## config.mk

```make
export PLATFORM = asap7
export DESIGN_NAME = mutex_lock_agent
export DESIGN_NICKNAME = d
export VERILOG_FILES = /design/src/rtl/mutex_lock_agent.sv
export SDC_FILE = /design/constraint.sdc
export NUM_CORES = 1
export LEC_CHECK = 0
export BUFFER_PORTS_ARGS = -buffer_cell BUFx2_ASAP7_75t_R
export CAP_MARGIN = 20
export CORE_MARGIN = 0.75
export CORE_UTILIZATION = 25
export CORNER = TC
export DETAILED_ROUTE_END_ITERATION = 10
export SETUP_SLACK_MARGIN = 15.0
export SYNTH_ARGS = -nofsm -noshare
export SYNTH_HDL_FRONTEND = slang
export SYNTH_SLANG_ARGS = --single-unit
```

## constraint.sdc

```tcl
# times in ps, capacitances in fF
create_clock -name clk -period 408 [get_ports clk]
set_clock_uncertainty 20 [all_clocks]
set_input_delay 20.4 -clock clk [delete_from_list [all_inputs] [get_ports clk]]
set_output_delay 20.4 -clock clk [all_outputs]
set_load 2 [all_outputs]
```

## src/rtl/mutex_lock_agent.sv

```systemverilog
// mutex_lock_agent
// Avalon-MM master that acquires the system hardware mutex for a local RTL
// client. It writes {OWNER_ID, LOCK_VALUE}, reads the register back, and
// owns the mutex only when the full 32-bit readback matches. Failed attempts
// are retried after a fixed backoff. The mutex is released by writing
// {OWNER_ID, 16'h0000} when the request drops.
// Optional build macro: MUTEX_TIMEOUT_EN. When it is defined, the agent gives
// up after MAX_RETRIES failed attempts. It then pulses lock_fail and parks in
// FAIL until the request drops. When it is undefined, retries are unlimited.
module mutex_lock_agent #(
  parameter logic [15:0] OWNER_ID       = 16'h0001,
  parameter logic [15:0] LOCK_VALUE     = 16'h0001,
  parameter int unsigned BACKOFF_CYCLES = 16,
  parameter int unsigned MAX_RETRIES    = 255
) (
  input  logic        clk,
  input  logic        reset_n,
  input  logic        lock_req,
  output logic        lock_grant,
  output logic        busy,
  output logic [7:0]  retry_count,
  output logic        lock_fail,
  output logic        m_address,
  output logic        m_chipselect,
  output logic        m_read,
  output logic        m_write,
  output logic [31:0] m_writedata,
  input  logic [31:0] m_readdata,
  input  logic        m_waitrequest,
  input  logic        m_readdatavalid
);

  localparam logic [31:0] LOCK_WORD    = {OWNER_ID, LOCK_VALUE};
  localparam logic [31:0] REL_WORD     = {OWNER_ID, 16'h0000};
  localparam logic [15:0] BACKOFF_LOAD = 16'(BACKOFF_CYCLES - 1);
  localparam logic [7:0]  RETRY_LIMIT  = 8'(MAX_RETRIES);

  typedef enum logic [2:0] {
    ST_IDLE     = 3'd0,
    ST_WR_LOCK  = 3'd1,
    ST_RD_CHECK = 3'd2,
    ST_WAIT_RD  = 3'd3,
    ST_BACKOFF  = 3'd4,
    ST_HELD     = 3'd5,
    ST_WR_REL   = 3'd6
`ifdef MUTEX_TIMEOUT_EN
    , ST_FAIL   = 3'd7
`endif
  } state_t;

  state_t      state_q, state_d;
  logic [7:0]  retry_q, retry_d;
  logic [15:0] backoff_q, backoff_d;

  // Output registers. Their next values are decoded from the next state,
  // so every output is a flop that lines up with the state it belongs to.
  logic        grant_q, grant_d;
  logic        busy_q, busy_d;
  logic        read_q, read_d;
  logic        write_q, write_d;
  logic        cs_q;
  logic [31:0] wdata_q, wdata_d;

`ifdef MUTEX_TIMEOUT_EN
  logic        fail_q, fail_d;
`else
  logic        unused_retry_limit;
  assign unused_retry_limit = ^RETRY_LIMIT;
`endif

  // Next-state, retry and backoff bookkeeping for the acquire/release protocol.
  always_comb begin
    state_d   = state_q;
    retry_d   = retry_q;
    backoff_d = backoff_q;
`ifdef MUTEX_TIMEOUT_EN
    fail_d    = 1'b0;
`endif
    case (state_q)
      ST_IDLE: begin
        if (lock_req) begin
          retry_d = 8'd0;
          state_d = ST_WR_LOCK;
        end
      end
      // The command is held until the fabric stops stalling. A request drop
      // never truncates a transfer.
      ST_WR_LOCK: begin
        if (!m_waitrequest) state_d = ST_RD_CHECK;
      end
      ST_RD_CHECK: begin
        if (!m_waitrequest) state_d = ST_WAIT_RD;
      end
      ST_WAIT_RD: begin
        if (m_readdatavalid) begin
          if (m_readdata == LOCK_WORD) begin
            // We own it. If the client lost interest meanwhile, give it back.
            state_d = lock_req ? ST_HELD : ST_WR_REL;
          end else begin
            retry_d   = (retry_q == 8'hFF) ? retry_q : retry_q + 8'd1;
            backoff_d = BACKOFF_LOAD;
`ifdef MUTEX_TIMEOUT_EN
            if (retry_d == RETRY_LIMIT) begin
              fail_d  = 1'b1;
              state_d = ST_FAIL;
            end else if (!lock_req) begin
              state_d = ST_IDLE;
            end else begin
              state_d = ST_BACKOFF;
            end
`else
            state_d = lock_req ? ST_BACKOFF : ST_IDLE;
`endif
          end
        end
      end
      ST_BACKOFF: begin
        if (!lock_req) begin
          state_d = ST_IDLE;
        end else if (backoff_q == 16'd0) begin
          state_d = ST_WR_LOCK;
        end else begin
          backoff_d = backoff_q - 16'd1;
        end
      end
      ST_HELD: begin
        if (!lock_req) state_d = ST_WR_REL;
      end
      ST_WR_REL: begin
        if (!m_waitrequest) state_d = ST_IDLE;
      end
`ifdef MUTEX_TIMEOUT_EN
      ST_FAIL: begin
        if (!lock_req) state_d = ST_IDLE;
      end
`endif
      default: state_d = ST_IDLE;
    endcase
  end

  // Decode the registered outputs from the state being entered.
  always_comb begin
    grant_d = 1'b0;
    busy_d  = 1'b1;
    read_d  = 1'b0;
    write_d = 1'b0;
    wdata_d = 32'h0;
    case (state_d)
      ST_IDLE: busy_d = 1'b0;
      ST_HELD: begin
        busy_d  = 1'b0;
        grant_d = 1'b1;
      end
      ST_WR_LOCK: begin
        write_d = 1'b1;
        wdata_d = LOCK_WORD;
      end
      ST_RD_CHECK: read_d = 1'b1;
      ST_WR_REL: begin
        write_d = 1'b1;
        wdata_d = REL_WORD;
      end
      default: ;
    endcase
  end

  // State, counters and output flops. A reset aborts any transfer and does
  // not release a mutex that is currently held.
  always_ff @(posedge clk or negedge reset_n) begin
    if (!reset_n) begin
      state_q   <= ST_IDLE;
      retry_q   <= 8'd0;
      backoff_q <= 16'd0;
      grant_q   <= 1'b0;
      busy_q    <= 1'b0;
      read_q    <= 1'b0;
      write_q   <= 1'b0;
      cs_q      <= 1'b0;
      wdata_q   <= 32'h0;
    end else begin
      state_q   <= state_d;
      retry_q   <= retry_d;
      backoff_q <= backoff_d;
      grant_q   <= grant_d;
      busy_q    <= busy_d;
      read_q    <= read_d;
      write_q   <= write_d;
      cs_q      <= read_d | write_d;
      wdata_q   <= wdata_d;
    end
  end

`ifdef MUTEX_TIMEOUT_EN
  // The give-up pulse is registered like every other output.
  always_ff @(posedge clk or negedge reset_n) begin
    if (!reset_n) fail_q <= 1'b0;
    else          fail_q <= fail_d;
  end
  assign lock_fail = fail_q;
`else
  assign lock_fail = 1'b0;
`endif

  // Only the mutex register is ever addressed. The reset register is unused.
  assign m_address    = 1'b0;
  assign lock_grant   = grant_q;
  assign busy         = busy_q;
  assign retry_count  = retry_q;
  assign m_chipselect = cs_q;
  assign m_read       = read_q;
  assign m_write      = write_q;
  assign m_writedata  = wdata_q;

endmodule

```

== Word-level counts from Yosys, hierarchy flattened ==
Cells that the tools add are included.
Operators by class
  reduce and logical (&&, ||, !) cells: 9
  add/sub/neg operators: 2
  equal/unequal tests: 18
  bitwise gates (word level): 1
  multiplexer cells: 27
Operator list (number)
  16-bit 2-to-1 mux: 4
  17-bit one-hot mux with 2 select lines: 1
  32-bit by 17-bit equality test with 1-bit output, second input constant: 1
  8-bit 2-to-1 mux: 4
  16-bit one-hot mux with 2 select lines: 1
  3-bit 2-to-1 mux: 10
  3-bit one-hot mux with 7 select lines: 1
  16-bit logical NOT: 1
  8-bit one-hot mux with 2 select lines: 1
  16-bit by 1-bit subtractor with 16-bit output, second input constant: 1
  3-bit equality test, second input constant: 5
  2-bit != test, second input constant: 6
  5-bit AND reduction: 2
  3-bit by 2-bit equality test with 1-bit output, second input constant: 3
  8-bit by 1-bit adder with 8-bit output, second input constant: 1
  8-bit equality test, second input constant: 1
  3-bit by 1-bit equality test with 1-bit output, second input constant: 2
  3-bit logical NOT: 2
  1-bit 2-to-1 mux: 4
  2-bit nonzero test: 2
  2-bit OR reduction: 2
  2-bit 2-to-1 mux: 1
  1-bit bitwise OR: 1
Storage, ports and cells
  input port bits: 37
  bits in registers: 64
  word-level logic and storage cells: 66
  output and inout bits: 47

== Logic depth before layout (Yosys ltp) ==
Gate-level depths: netlist (run 1).
  word-level depth: 8
  mapped depth: 9
  depth with buffers taken out: 6

== Worst setup path before layout (run 1) ==
Ideal clock, no wire load.
  path kind: register to register
  from: reg backoff_q[1]
  to: reg cs_q (netlist: m_chipselect)
  data required time: 363.5 ps
  stages on the path, launching flop included: 7
  arrival time: 301.2 ps
  period minus slack after synthesis: 345.7 ps
  slack: 62.3 ps
  buffers on the path: 0
  setup time: 24.5 ps
  cell sequence: DFFASRHQNx1 -> AND5x2 -> AND5x1 -> OA21x2 -> AOI211x1 -> OR5x2 -> NAND2x2
On the way
  word-level cells in the longest chain between the ends: 8
  elaborated cells on any way between the ends: 11
  classes of those cells: eq/ne (3); mux (5); bitwise (1); reduce/logical (2)
RTL lines
  start: declaration: RTL line 53  | logic [15:0] backoff_q, backoff_d;
  start signal: assignment: RTL line 183  | backoff_q <= backoff_d;
  16-bit logical NOT (*): RTL line 120  | end else if (backoff_q == 16'd0) begin
  3-bit 2-to-1 mux (*): RTL line 120
  3-bit 2-to-1 mux (*): RTL line 118  | if (!lock_req) begin
  3-bit one-hot mux with 7 select lines (*): RTL line 79  | case (state_q)
  3-bit equality test / 3-bit by 1-bit equality test with 1-bit output (equally long branches): RTL line 148  | case (state_d)
  2-bit OR reduction (no source line)
  1-bit 2-to-1 mux: RTL line 148
  1-bit bitwise OR (*): RTL line 188  | cs_q <= read_d | write_d;
  end signal: assignment: RTL line 188
  end: declaration: RTL line 61  | logic cs_q;
Every way passes the cells marked *; elsewhere a longest branch is shown, timed or not.
A chain may end at the register's enable or synchronous reset.

== Worst setup path after layout (run 1) ==
Same ends and word-level chain as after synthesis.

==> results by stage, run 1 <==
Detailed routing:
- In the routed design, unresolved DRC markers number 0.
- In this run, the number of DRC markers left after iteration 0 of detailed routing was 106.
- For this block, the via count after detailed routing is 2647.
- The number of vias per cell after detailed routing is 5.92.
- Before antenna repair, the detailed router went through 3 iterations.
- The number of antenna-violating nets in the routed design is 0.
- After detailed routing, the average wire length per cell comes to 1.53 µm.
- For this block, the routed nets add up to 686 µm of wire.

Worst hold path:
- The classification of the worst-slack hold path is in2async.

Setup path:
- The worst path required time is 423 ps.
- In this run the critical register-to-register path is captured at m_chipselect$_DFF_PN0_.
- The nature of the critical path endpoint is a register.
- The largest incremental delay on the critical path is 77 ps.
- The worst setup path category is reg2reg.
- Of all nets on the critical path, the largest fanout is 7.
- The arrival time at the worst endpoint is 382 ps.
- The critical path goes through AND5x2 -> AND5x1 -> OA21x2 -> AOI211x1 -> OR5x2 -> NAND2x2.
- The critical register-to-register path startpoint is backoff_q[1]$_DFFE_PN0P_.
- The cell with the largest stage delay on the worst path is DFFASRHQNx1_ASAP7_75t_R.
- The worst reg2reg path depth is 6.
- The setup slack of the most critical reg-to-reg path is 42 ps.
- The worst setup path is launched from a register.

Yosys:
- Counting flops and latches in the post-synthesis netlist gives 33.
- The area share of xor/xnor cells in the synthesized design is 0.904%.
- For this run, the number of Yosys warnings is 1.
- Summed over its instances, the top area cell type makes up 35.3% of the synthesized netlist area.
- A synthesized cell averages 0.129 µm².
- The count of distinct cell types in the synthesized netlist is 39.
- Yosys attributes the largest share of cell area to DFFASRHQNx1_ASAP7_75t_R 35%, BUFx2_ASAP7_75t_R 6.8%, AO21x1_ASAP7_75t_R 4.7%.
- The synthesized instance count is 275.
- The area fraction in compound gates after synthesis is 19.6%.
- For this run, the leading register cell type out of synthesis is DFFASRHQNx1_ASAP7_75t_R.
- The area fraction in and, or, nand and nor cells after synthesis is 29.3%.
- The cell area that synthesis handed to floorplanning was 35.5 µm².
- Of all cell types, the one taking the most synthesized area is DFFASRHQNx1_ASAP7_75t_R.
- The sequential share of the synthesized area is 35.3%.
- The combinational family with the most area after synthesis is simple AND/OR/NAND/NOR gates.
- The async set-or-reset flop fraction in the synthesized netlist is 100%.
- The synthesized-area fraction occupied by adder cells is 0%.

Clock network:
- The CTS sink count is 33.
- Clock-pin slew was measured on the worst setup and hold paths at 21 ps.
- Clock latency on the worst-skew pair, taken at its later pin, is 54 ps.
- The H-tree depth is 2.
- The root buffer selected by CTS is BUFx4_ASAP7_75t_R.
- The number of buffers inserted during clock tree synthesis is 5.
- TritonCTS built the clock tree.
- Post-CTS repair changed the size of 0 cells.
- The number of post-CTS setup repair buffers is 0.
- No sink is reached through more buffers than the 2 on the longest clock path.

Cells and area:
- In the final layout, flip-flops and latches occupy 12.5 µm².
- The repair_antennas step left the layout with diodes totalling 0.
- The number of fillers in the final layout is 653.
- The area growth from synthesis to final layout is 19.1%.
- Summing all multi-input logic gate instances after layout gives 17.7 µm².
- At the end of the flow, the number of nets in the layout was 398.
- The proportion of layout cells with a drive suffix above 1 is 29.1%.

Pwr:
- In this run, flip-flops and latches consume 33.2% of the power.
- The analysis attributes to cell leakage a power of 27.1 nW.
- The clock power share is 14.0%.
- The switching power summed over all nets is 0.195 mW.
- In this run, the combinational gates consume 52.7% of the power.
- Net switching is 43.4% of the power.
- The power per unit of standard cell area is 10600 mW/mm².
- The worst voltage drop across the vdd grid is 2.22 mV.
- The internal portion of total power is 0.254 mW.

Outcome:
- The checks that failed: hold timing.
- The flow ran to the end, but the final reports show violations.

Global route:
- The number of global-route vias before repair is 2576.
- Global routing used 4.72% of the available tracks across all layers.
- The maximum number of pins on one net before global-route repair is 34.
- The first global-routing pass estimated 1.13 mm of wire.
- For this run the aggregate overflow at the end of global routing stands at 0.

Floorplan:
- The effective utilization at floorplan is 25.7%.
- In this run the standard cell core region covers 138 µm².
- The die covers 180 µm².
- The die is 13.4 µm wide.
- The die is 13.4 µm tall.
- The number of ports placed on the die boundary is 84.
- Row generation in the floorplan step produced 43 rows.

Placement:
- Timing analysis after detailed placement gives a worst setup slack of 39.9 ps.
- In this run the tool buffered the top-level ports with 51 buffer cells.
- After legalization and detailed placement, the total HPWL measured 548 µm.
- The weighted congestion at the end of routability-driven global placement is 0.566.

STA:
- The count of final hold-check violations is 6.
- Based on the critical path, the design can be clocked at up to 2730 MHz.
- The max-slew violation total from the final report was 0.
- The final number of setup-violating endpoints is 0.
- The period utilization is 89.8%.
- In the post-route analysis, the smallest setup slack over all paths is 41.6 ps.
- The worst max-slew margin expressed relative to the limit is 54.0%.
- Setup repair after global routing left no endpoint under its margin.
- In the final timing run, aggregate negative setup slack is 0 ps.
- The tightest hold path in the finished design has a slack of -2.29 ps.
- Counting I/O delays and the setup requirement, the final critical path takes 366 ps.
- At the pin with the least slew margin, the transition time is 147 ps.

Flow run:
- The tool flagged a number of max-cap violations equal to 0.
-- layout make-up --
cell class                      count  area share, %
Clock buffer                        7           1.79
Inverter                           38           4.18
Timing Repair Buffer               57           9.94
Tap cell                           86           5.94
Multi-Input combinational cell    161           41.8
Tie cell                           65           6.73
Sequential cell                    33           29.6
-- flip-flops by register name, summed over array words and instances, names as in the netlist --
| register | count |
|---|---|
| busy | 1 |
| lock_grant | 1 |
| m_writedata | 2 |
| m_read | 1 |
| backoff_q | 16 |
| state_q | 3 |
| retry_count | 8 |
| m_chipselect | 1 |
-- how the worst max path moves through the flow --
stage	start	end	cells past startpoint
6_report	backoff_q[1]$_DFFE_PN0P_	m_chipselect$_DFF_PN0_	6
5_1_grt	state_q[1]$_DFF_PN0_	backoff_q[15]$_DFFE_PN0P_	6
4_1_cts	backoff_q[1]$_DFFE_PN0P_	m_chipselect$_DFF_PN0_	6
3_5_place_dp	state_q[2]$_DFF_PN0_	m_chipselect$_DFF_PN0_	6
3_3_place_gp	state_q[2]$_DFF_PN0_	m_chipselect$_DFF_PN0_	6
2_1_floorplan	backoff_q[1]$_DFFE_PN0P_	m_chipselect$_DFF_PN0_	6
-- power groups by stage --
stage	sequential (mW)	combinational (mW)	clock (mW)
floorplan	0.140	0.227	0
global placement	0.151	0.235	0
detailed placement	0.151	0.237	0
CTS	0.149	0.238	0.0645
global route	0.152	0.250	0.0671
finish	0.149	0.237	0.0630
-- repair_timing --
| item | CTS | global route |
|---|---|---|
| hold buffers | 3 | 0 |
| endpoints found under the hold margin | 36 | 0 |
| setup endpoints to repair | 0 | 0 |
-- per-stage QoR --
stage                     area (µm²)  hold WS [ps]  utilization [%]  power [mW]  instances
after global placement          41.3          32.4             29.9       0.386        437
after global routing            42.2          5.09             30.6       0.469        447
after detailed placement        41.3          32.3             29.9       0.388        437
final                           42.2         -2.29             30.6       0.449        447
after CTS                       42.2          1.88             30.6       0.452        447
after floorplan                 38.2         -20.8                -       0.368        338
-- synthesized netlist by cell type (3+ instances only) --
cell type	number
AND3x1_ASAP7_75t_R	12
BUFx2_ASAP7_75t_R	33
INVx1_ASAP7_75t_R	35
OR5x1_ASAP7_75t_R	11
BUFx3_ASAP7_75t_R	3
NAND2x1_ASAP7_75t_R	17
OA21x2_ASAP7_75t_R	6
NOR2x1_ASAP7_75t_R	12
OR3x1_ASAP7_75t_R	11
OA211x2_ASAP7_75t_R	3
OAI21x1_ASAP7_75t_R	4
AO31x2_ASAP7_75t_R	5
DFFASRHQNx1_ASAP7_75t_R	33
AOI21x1_ASAP7_75t_R	10
AND2x2_ASAP7_75t_R	14
AO21x1_ASAP7_75t_R	19
OR4x1_ASAP7_75t_R	13
AND4x1_ASAP7_75t_R	3
AO32x1_ASAP7_75t_R	3
-- cells in the final DEF (no fill, tap or decap), types with 2 or more instances in the layout --
cell                     synthesis  routed
BUFx4_ASAP7_75t_R                0       5
DFFASRHQNx1_ASAP7_75t_R         33      33
AND4x1_ASAP7_75t_R               3       3
AO31x2_ASAP7_75t_R               5       5
OA211x2_ASAP7_75t_R              3       3
AO32x1_ASAP7_75t_R               3       3
OAI21x1_ASAP7_75t_R              4       4
OR5x1_ASAP7_75t_R               11      11
AND2x2_ASAP7_75t_R              14      14
AND5x2_ASAP7_75t_R               2       2
TIELOx1_ASAP7_75t_R              1      32
OR4x1_ASAP7_75t_R               13      13
INVx2_ASAP7_75t_R                2       2
AND3x1_ASAP7_75t_R              12      12
NOR2x1_ASAP7_75t_R              12      12
NAND2x1_ASAP7_75t_R             17      17
OAI22x1_ASAP7_75t_R              2       2
XNOR2x2_ASAP7_75t_R              2       2
INVx1_ASAP7_75t_R               35      35
OR3x1_ASAP7_75t_R               11      11
AOI21x1_ASAP7_75t_R             10      10
BUFx3_ASAP7_75t_R                3       3
AND5x1_ASAP7_75t_R               2       2
BUFx2_ASAP7_75t_R               33      55
TIEHIx1_ASAP7_75t_R              1      33
OA21x2_ASAP7_75t_R               6       6
AO21x1_ASAP7_75t_R              19      19
AOI211x1_ASAP7_75t_R             2       2
-- layer usage --
metal	routed length, µm	track usage, %	vias to the layer above
M1	-	-	1034
M2	278	10.9	1400
M3	314	8.67	175
M4	65	2.10	38
M5	28	1.53	0
M6	0	0	0
M7	0	0	-
-- worst max-delay path, delay by kind of cell (launching register included) --
kind,cells,cell delay [ps]
and+or+nand+nor,4,198
DFF,1,77
AOI/OAI and AO/OA,2,49
-- logic make-up after synthesis --
family	after synthesis
flops	33
xor+xnor	2
buf+inv	79
compound gates	57
simple gates	102
other cells	2
No activity file was read; power rests on OpenSTA's default activity.
==> run 2: changes to the inputs <==
Settings changed: CELL_PAD_IN_SITES_DETAIL_PLACEMENT set to 0, CELL_PAD_IN_SITES_GLOBAL_PLACEMENT set to 2, PLACE_DENSITY_LB_ADDON set to 0.1, SLEW_MARGIN set to 40.
==> run 2 against run 1 <==
  * The flow now finishes without violations
  * Setup slack improved by 1.2 ps
  * Cell area increased by 1.3%
  * Sequential share of layout area decreased by 0.39 points
  * Critical path type unchanged
  * Critical endpoint is now backoff_q[0]$_DFFE_PN0P_
  * Largest cell class unchanged
  * Largest power group unchanged
==> results by stage, run 2 (synthesis gave the netlist of run 1 again) <==
Floorplan:
- The die height is 13.4 µm (unchanged).
- The effective utilization at floorplan came to 25.7% (unchanged).
- The overall die width is 13.4 µm (unchanged).
- The total die area is 180 µm² (unchanged).
- The core area is 138 µm² (unchanged).
- The number of ports placed on the die boundary came to 84 (unchanged).
- The number of cell rows is 43 (unchanged).

Clock network:
- The root buffer selected by CTS is BUFx4_ASAP7_75t_R (unchanged).
- The CTS sink count was 33 (unchanged).
- The post-cts hold buffer count is 4 (was 3).
- The number of buffers inserted during clock tree synthesis came to 5 (unchanged).
- The maximum number of buffers from clock root to sink came to 2 (unchanged).
- The clock transition time at the flip-flop clock pins of the worst setup and hold paths is 22 ps (was 21 ps).
- The H-tree depth is 2 (unchanged).
- The CTS tree is built (unchanged).
- The clock latency reported for the late side of the worst-skew pair is 57 ps (was 54 ps).
- The number of post-CTS setup repair buffers was 0 (unchanged).
- The post-cts sizing count came to 0 (unchanged).

Global route:
- The wire length of the first global-routing pass is 1.24 mm (was 1.13 mm).
- The maximum number of pins on one net before global-route repair came to 34 (unchanged).
- The global-route congestion overflow total is 0 (unchanged).
- The number of global-route vias before repair is 2652 (was 2576).
- The combined global-route utilization of all metal layers was 5.53% (was 4.72%).

Detailed routing:
- The first-pass iteration count of the detailed router is 3 (unchanged).
- The number of remaining DRC errors is 0 (unchanged).
- The via count is 2745 (was 2647).
- The number of vias per cell after detailed routing is 6.07 (was 5.92).
- The number of antenna-violating nets in the routed design is 0 (unchanged).
- The initial DRC count is 54 (was 106).
- The total wirelength of the detailed-routed design is 787 µm (was 686 µm).
- The routed length per placed instance is 1.74 µm (was 1.53 µm).

Setup path:
- The critical path's top delay family is flip-flops (was simple AND/OR/NAND/NOR gates).
- The arrival time at the worst endpoint is 383 ps (was 382 ps).
- The largest incremental delay on the critical path came to 102 ps (was 77 ps).
- The worst setup path category is reg2reg (unchanged).
- The cell with the largest stage delay on the worst path is DFFASRHQNx1_ASAP7_75t_R (unchanged).
- The worst-path maximum fanout is 18 (was 7).
- The nature of the critical path endpoint is a register (unchanged).
- The combined buffer and inverter count along the critical path was 2 (was 0).
- Critical path, cell by cell: INVx6 -> OR3x1 -> OA22x2 -> AOI211x1 -> BUFx3 -> XNOR2x2 -> NAND2x1 (was AND5x2 -> AND5x1 -> OA21x2 -> AOI211x1 -> OR5x2 -> NAND2x2).
- The worst path required time is 426 ps (was 423 ps).
- The launching element type of the critical path is a register (unchanged).

Cells and area:
- The sequential cell area is 12.5 µm² (unchanged).
- The commonest non-fill, non-tap cell in the layout is BUFx2_ASAP7_75t_R (unchanged).
- Top library cells by usage in the layout, fill and taps aside: 56 x BUFx2_ASAP7_75t_R, 35 x INVx1_ASAP7_75t_R, 33 x DFFASRHQNx1_ASAP7_75t_R, 33 x TIEHIx1_ASAP7_75t_R, 32 x TIELOx1_ASAP7_75t_R (was 55 x BUFx2_ASAP7_75t_R, 35 x INVx1_ASAP7_75t_R, 33 x DFFASRHQNx1_ASAP7_75t_R, 33 x TIEHIx1_ASAP7_75t_R, 32 x TIELOx1_ASAP7_75t_R).
- The flip-flop count of the largest register, all copies and words added is 16 (unchanged).
- The number of nets in the layout came to 402 (was 398).
- The proportion of layout cells with a drive suffix above 1 is 30.1% (was 29.1%).
- The diode insertion count for antenna repair came to 0 (unchanged).
- The post-layout utilization of the core is 31.0% (was 30.6%).
- The area growth from synthesis to final layout is 20.7% (was 19.1%).
- The final non-filler cell total is 452 (was 447).
- The register with the highest flop count is backoff_q (unchanged).
- The number of fillers in the final layout was 685 (was 653).
- The multi-input logic area is 17.7 µm² (unchanged).

Pwr:
- The total power of the final layout is 0.475 mW (was 0.449 mW).
- The switching power as a share of total power came to 42.7% (was 43.4%).
- The internal portion of total power came to 0.272 mW (was 0.254 mW).
- The power per unit of standard cell area is 11100 mW/mm² (was 10600 mW/mm²).
- The total leakage power is 27.9 nW (was 27.1 nW).
- The clock power share is 16.9% (was 14.0%).
- The switching power summed over all nets is 0.202 mW (was 0.195 mW).
- The part of the total power dissipated in combinational logic was 52.2% (was 52.7%).
- The worst voltage drop across the vdd grid was 3.42 mV (was 2.22 mV).
- The register share of total power is 30.8% (was 33.2%).

STA:
- The worst max-slew margin expressed relative to the limit came to 50.8% (was 54.0%).
- The period utilization is 89.5% (was 89.8%).
- The fmax is 2740 MHz (was 2730 MHz).
- The count of final hold-check violations was 0 (was 6).
- The max-slew violation total from the final report was 0 (unchanged).
- The clock period minus final worst setup slack is 365 ps (was 366 ps).
- The post-route worst hold slack is 5.33 ps (was -2.29 ps).
- The slew at the pin closest to its max-slew limit is 157 ps (was 147 ps).
- The setup TNS was 0 ps (unchanged).
- The final number of setup-violating endpoints is 0 (unchanged).
- Setup repair after global routing missed its margin: false (unchanged).

Flow run:
- The number of max-cap violations is 0 (unchanged).

Worst hold path:
- The classification of the worst-slack hold path is in2reg (was in2async).

Placement:
- The placed instance count was 440 (was 437).
- The count of port buffers added during placement is 51 (unchanged).
- The weighted congestion at the end of routability-driven global placement was 0.524 (was 0.566).
- The post-DP HPWL is 605 µm (was 548 µm).

Outcome:
- Result of the run: finished clean (was finished, violations left).
run 2: changes by cell type in the layout (fill, tap and decap cells not counted), sizes merged:
cell / change
BUF: +5
run 2: area by class of cell:
| class | count | area share (%) |
|---|---|---|
| Clock buffer | 8 | 2.32 |
| Inverter | 38 | 4.12 |
| Multi-Input combinational cell | 161 | 41.2 |
| Sequential cell | 33 | 29.2 |
| Tap cell | 86 | 5.86 |
| Tie cell | 65 | 6.64 |
| Timing Repair Buffer | 61 | 10.6 |
run 2: path summary, 6_finish.rpt:
kind	from	end	slack [ps]	depth (start not counted)
min in group asynchronous	reset_n	retry_count[1]$_DFFE_PN0P_	12	4
worst min-delay path	lock_req	state_q[1]$_DFF_PN0_	5	5
worst min register to register	retry_count[5]$_DFFE_PN0P_	retry_count[5]$_DFFE_PN0P_	43	1
worst max-delay path	state_q[2]$_DFF_PN0_	backoff_q[0]$_DFFE_PN0P_	43	7
max in group asynchronous	reset_n	backoff_q[4]$_DFFE_PN0P_	318	4
worst max register to register	state_q[2]$_DFF_PN0_	backoff_q[0]$_DFFE_PN0P_	43	7
run 2: tightest hold or removal path, cell delays in order:
cell                delay [ps]
BUFx2_ASAP7_75t_R           13
BUFx2_ASAP7_75t_R           23
NOR2x1_ASAP7_75t_R          18
NOR2x1_ASAP7_75t_R          14
INVx1_ASAP7_75t_R            9
run 2: power by group through the flow:
| stage | combinational [mW] | sequential (mW) | clock, mW |
|---|---|---|---|
| final | 0.248 | 0.146 | 0.0804 |
| after global routing | 0.263 | 0.149 | 0.0865 |
| after CTS | 0.250 | 0.147 | 0.0828 |
| after detailed placement | 0.249 | 0.149 | 0 |
| after global placement | 0.250 | 0.149 | 0 |
| after floorplan | 0.227 | 0.140 | 0 |
run 2: layer usage:
metal / track usage [%] / vias up / wire length [µm]
M5: 2.61 / 0 / 40
M3: 10.3 / 141 / 360
M7: 0 / - / 0
M6: 0 / 0 / 0
M1: - / 1043 / -
M4: 2.51 / 46 / 55
M2: 11.9 / 1515 / 330
run 2: per-stage QoR:
step / worst slack [ps] / cell area [µm²]
after floorplan: 62.3 / 38.2
after global placement: 42.7 / 41.5
after detailed placement: 42.3 / 41.5
after CTS: 42.7 / 42.8
after global routing: 28.6 / 42.8
final: 42.8 / 42.8
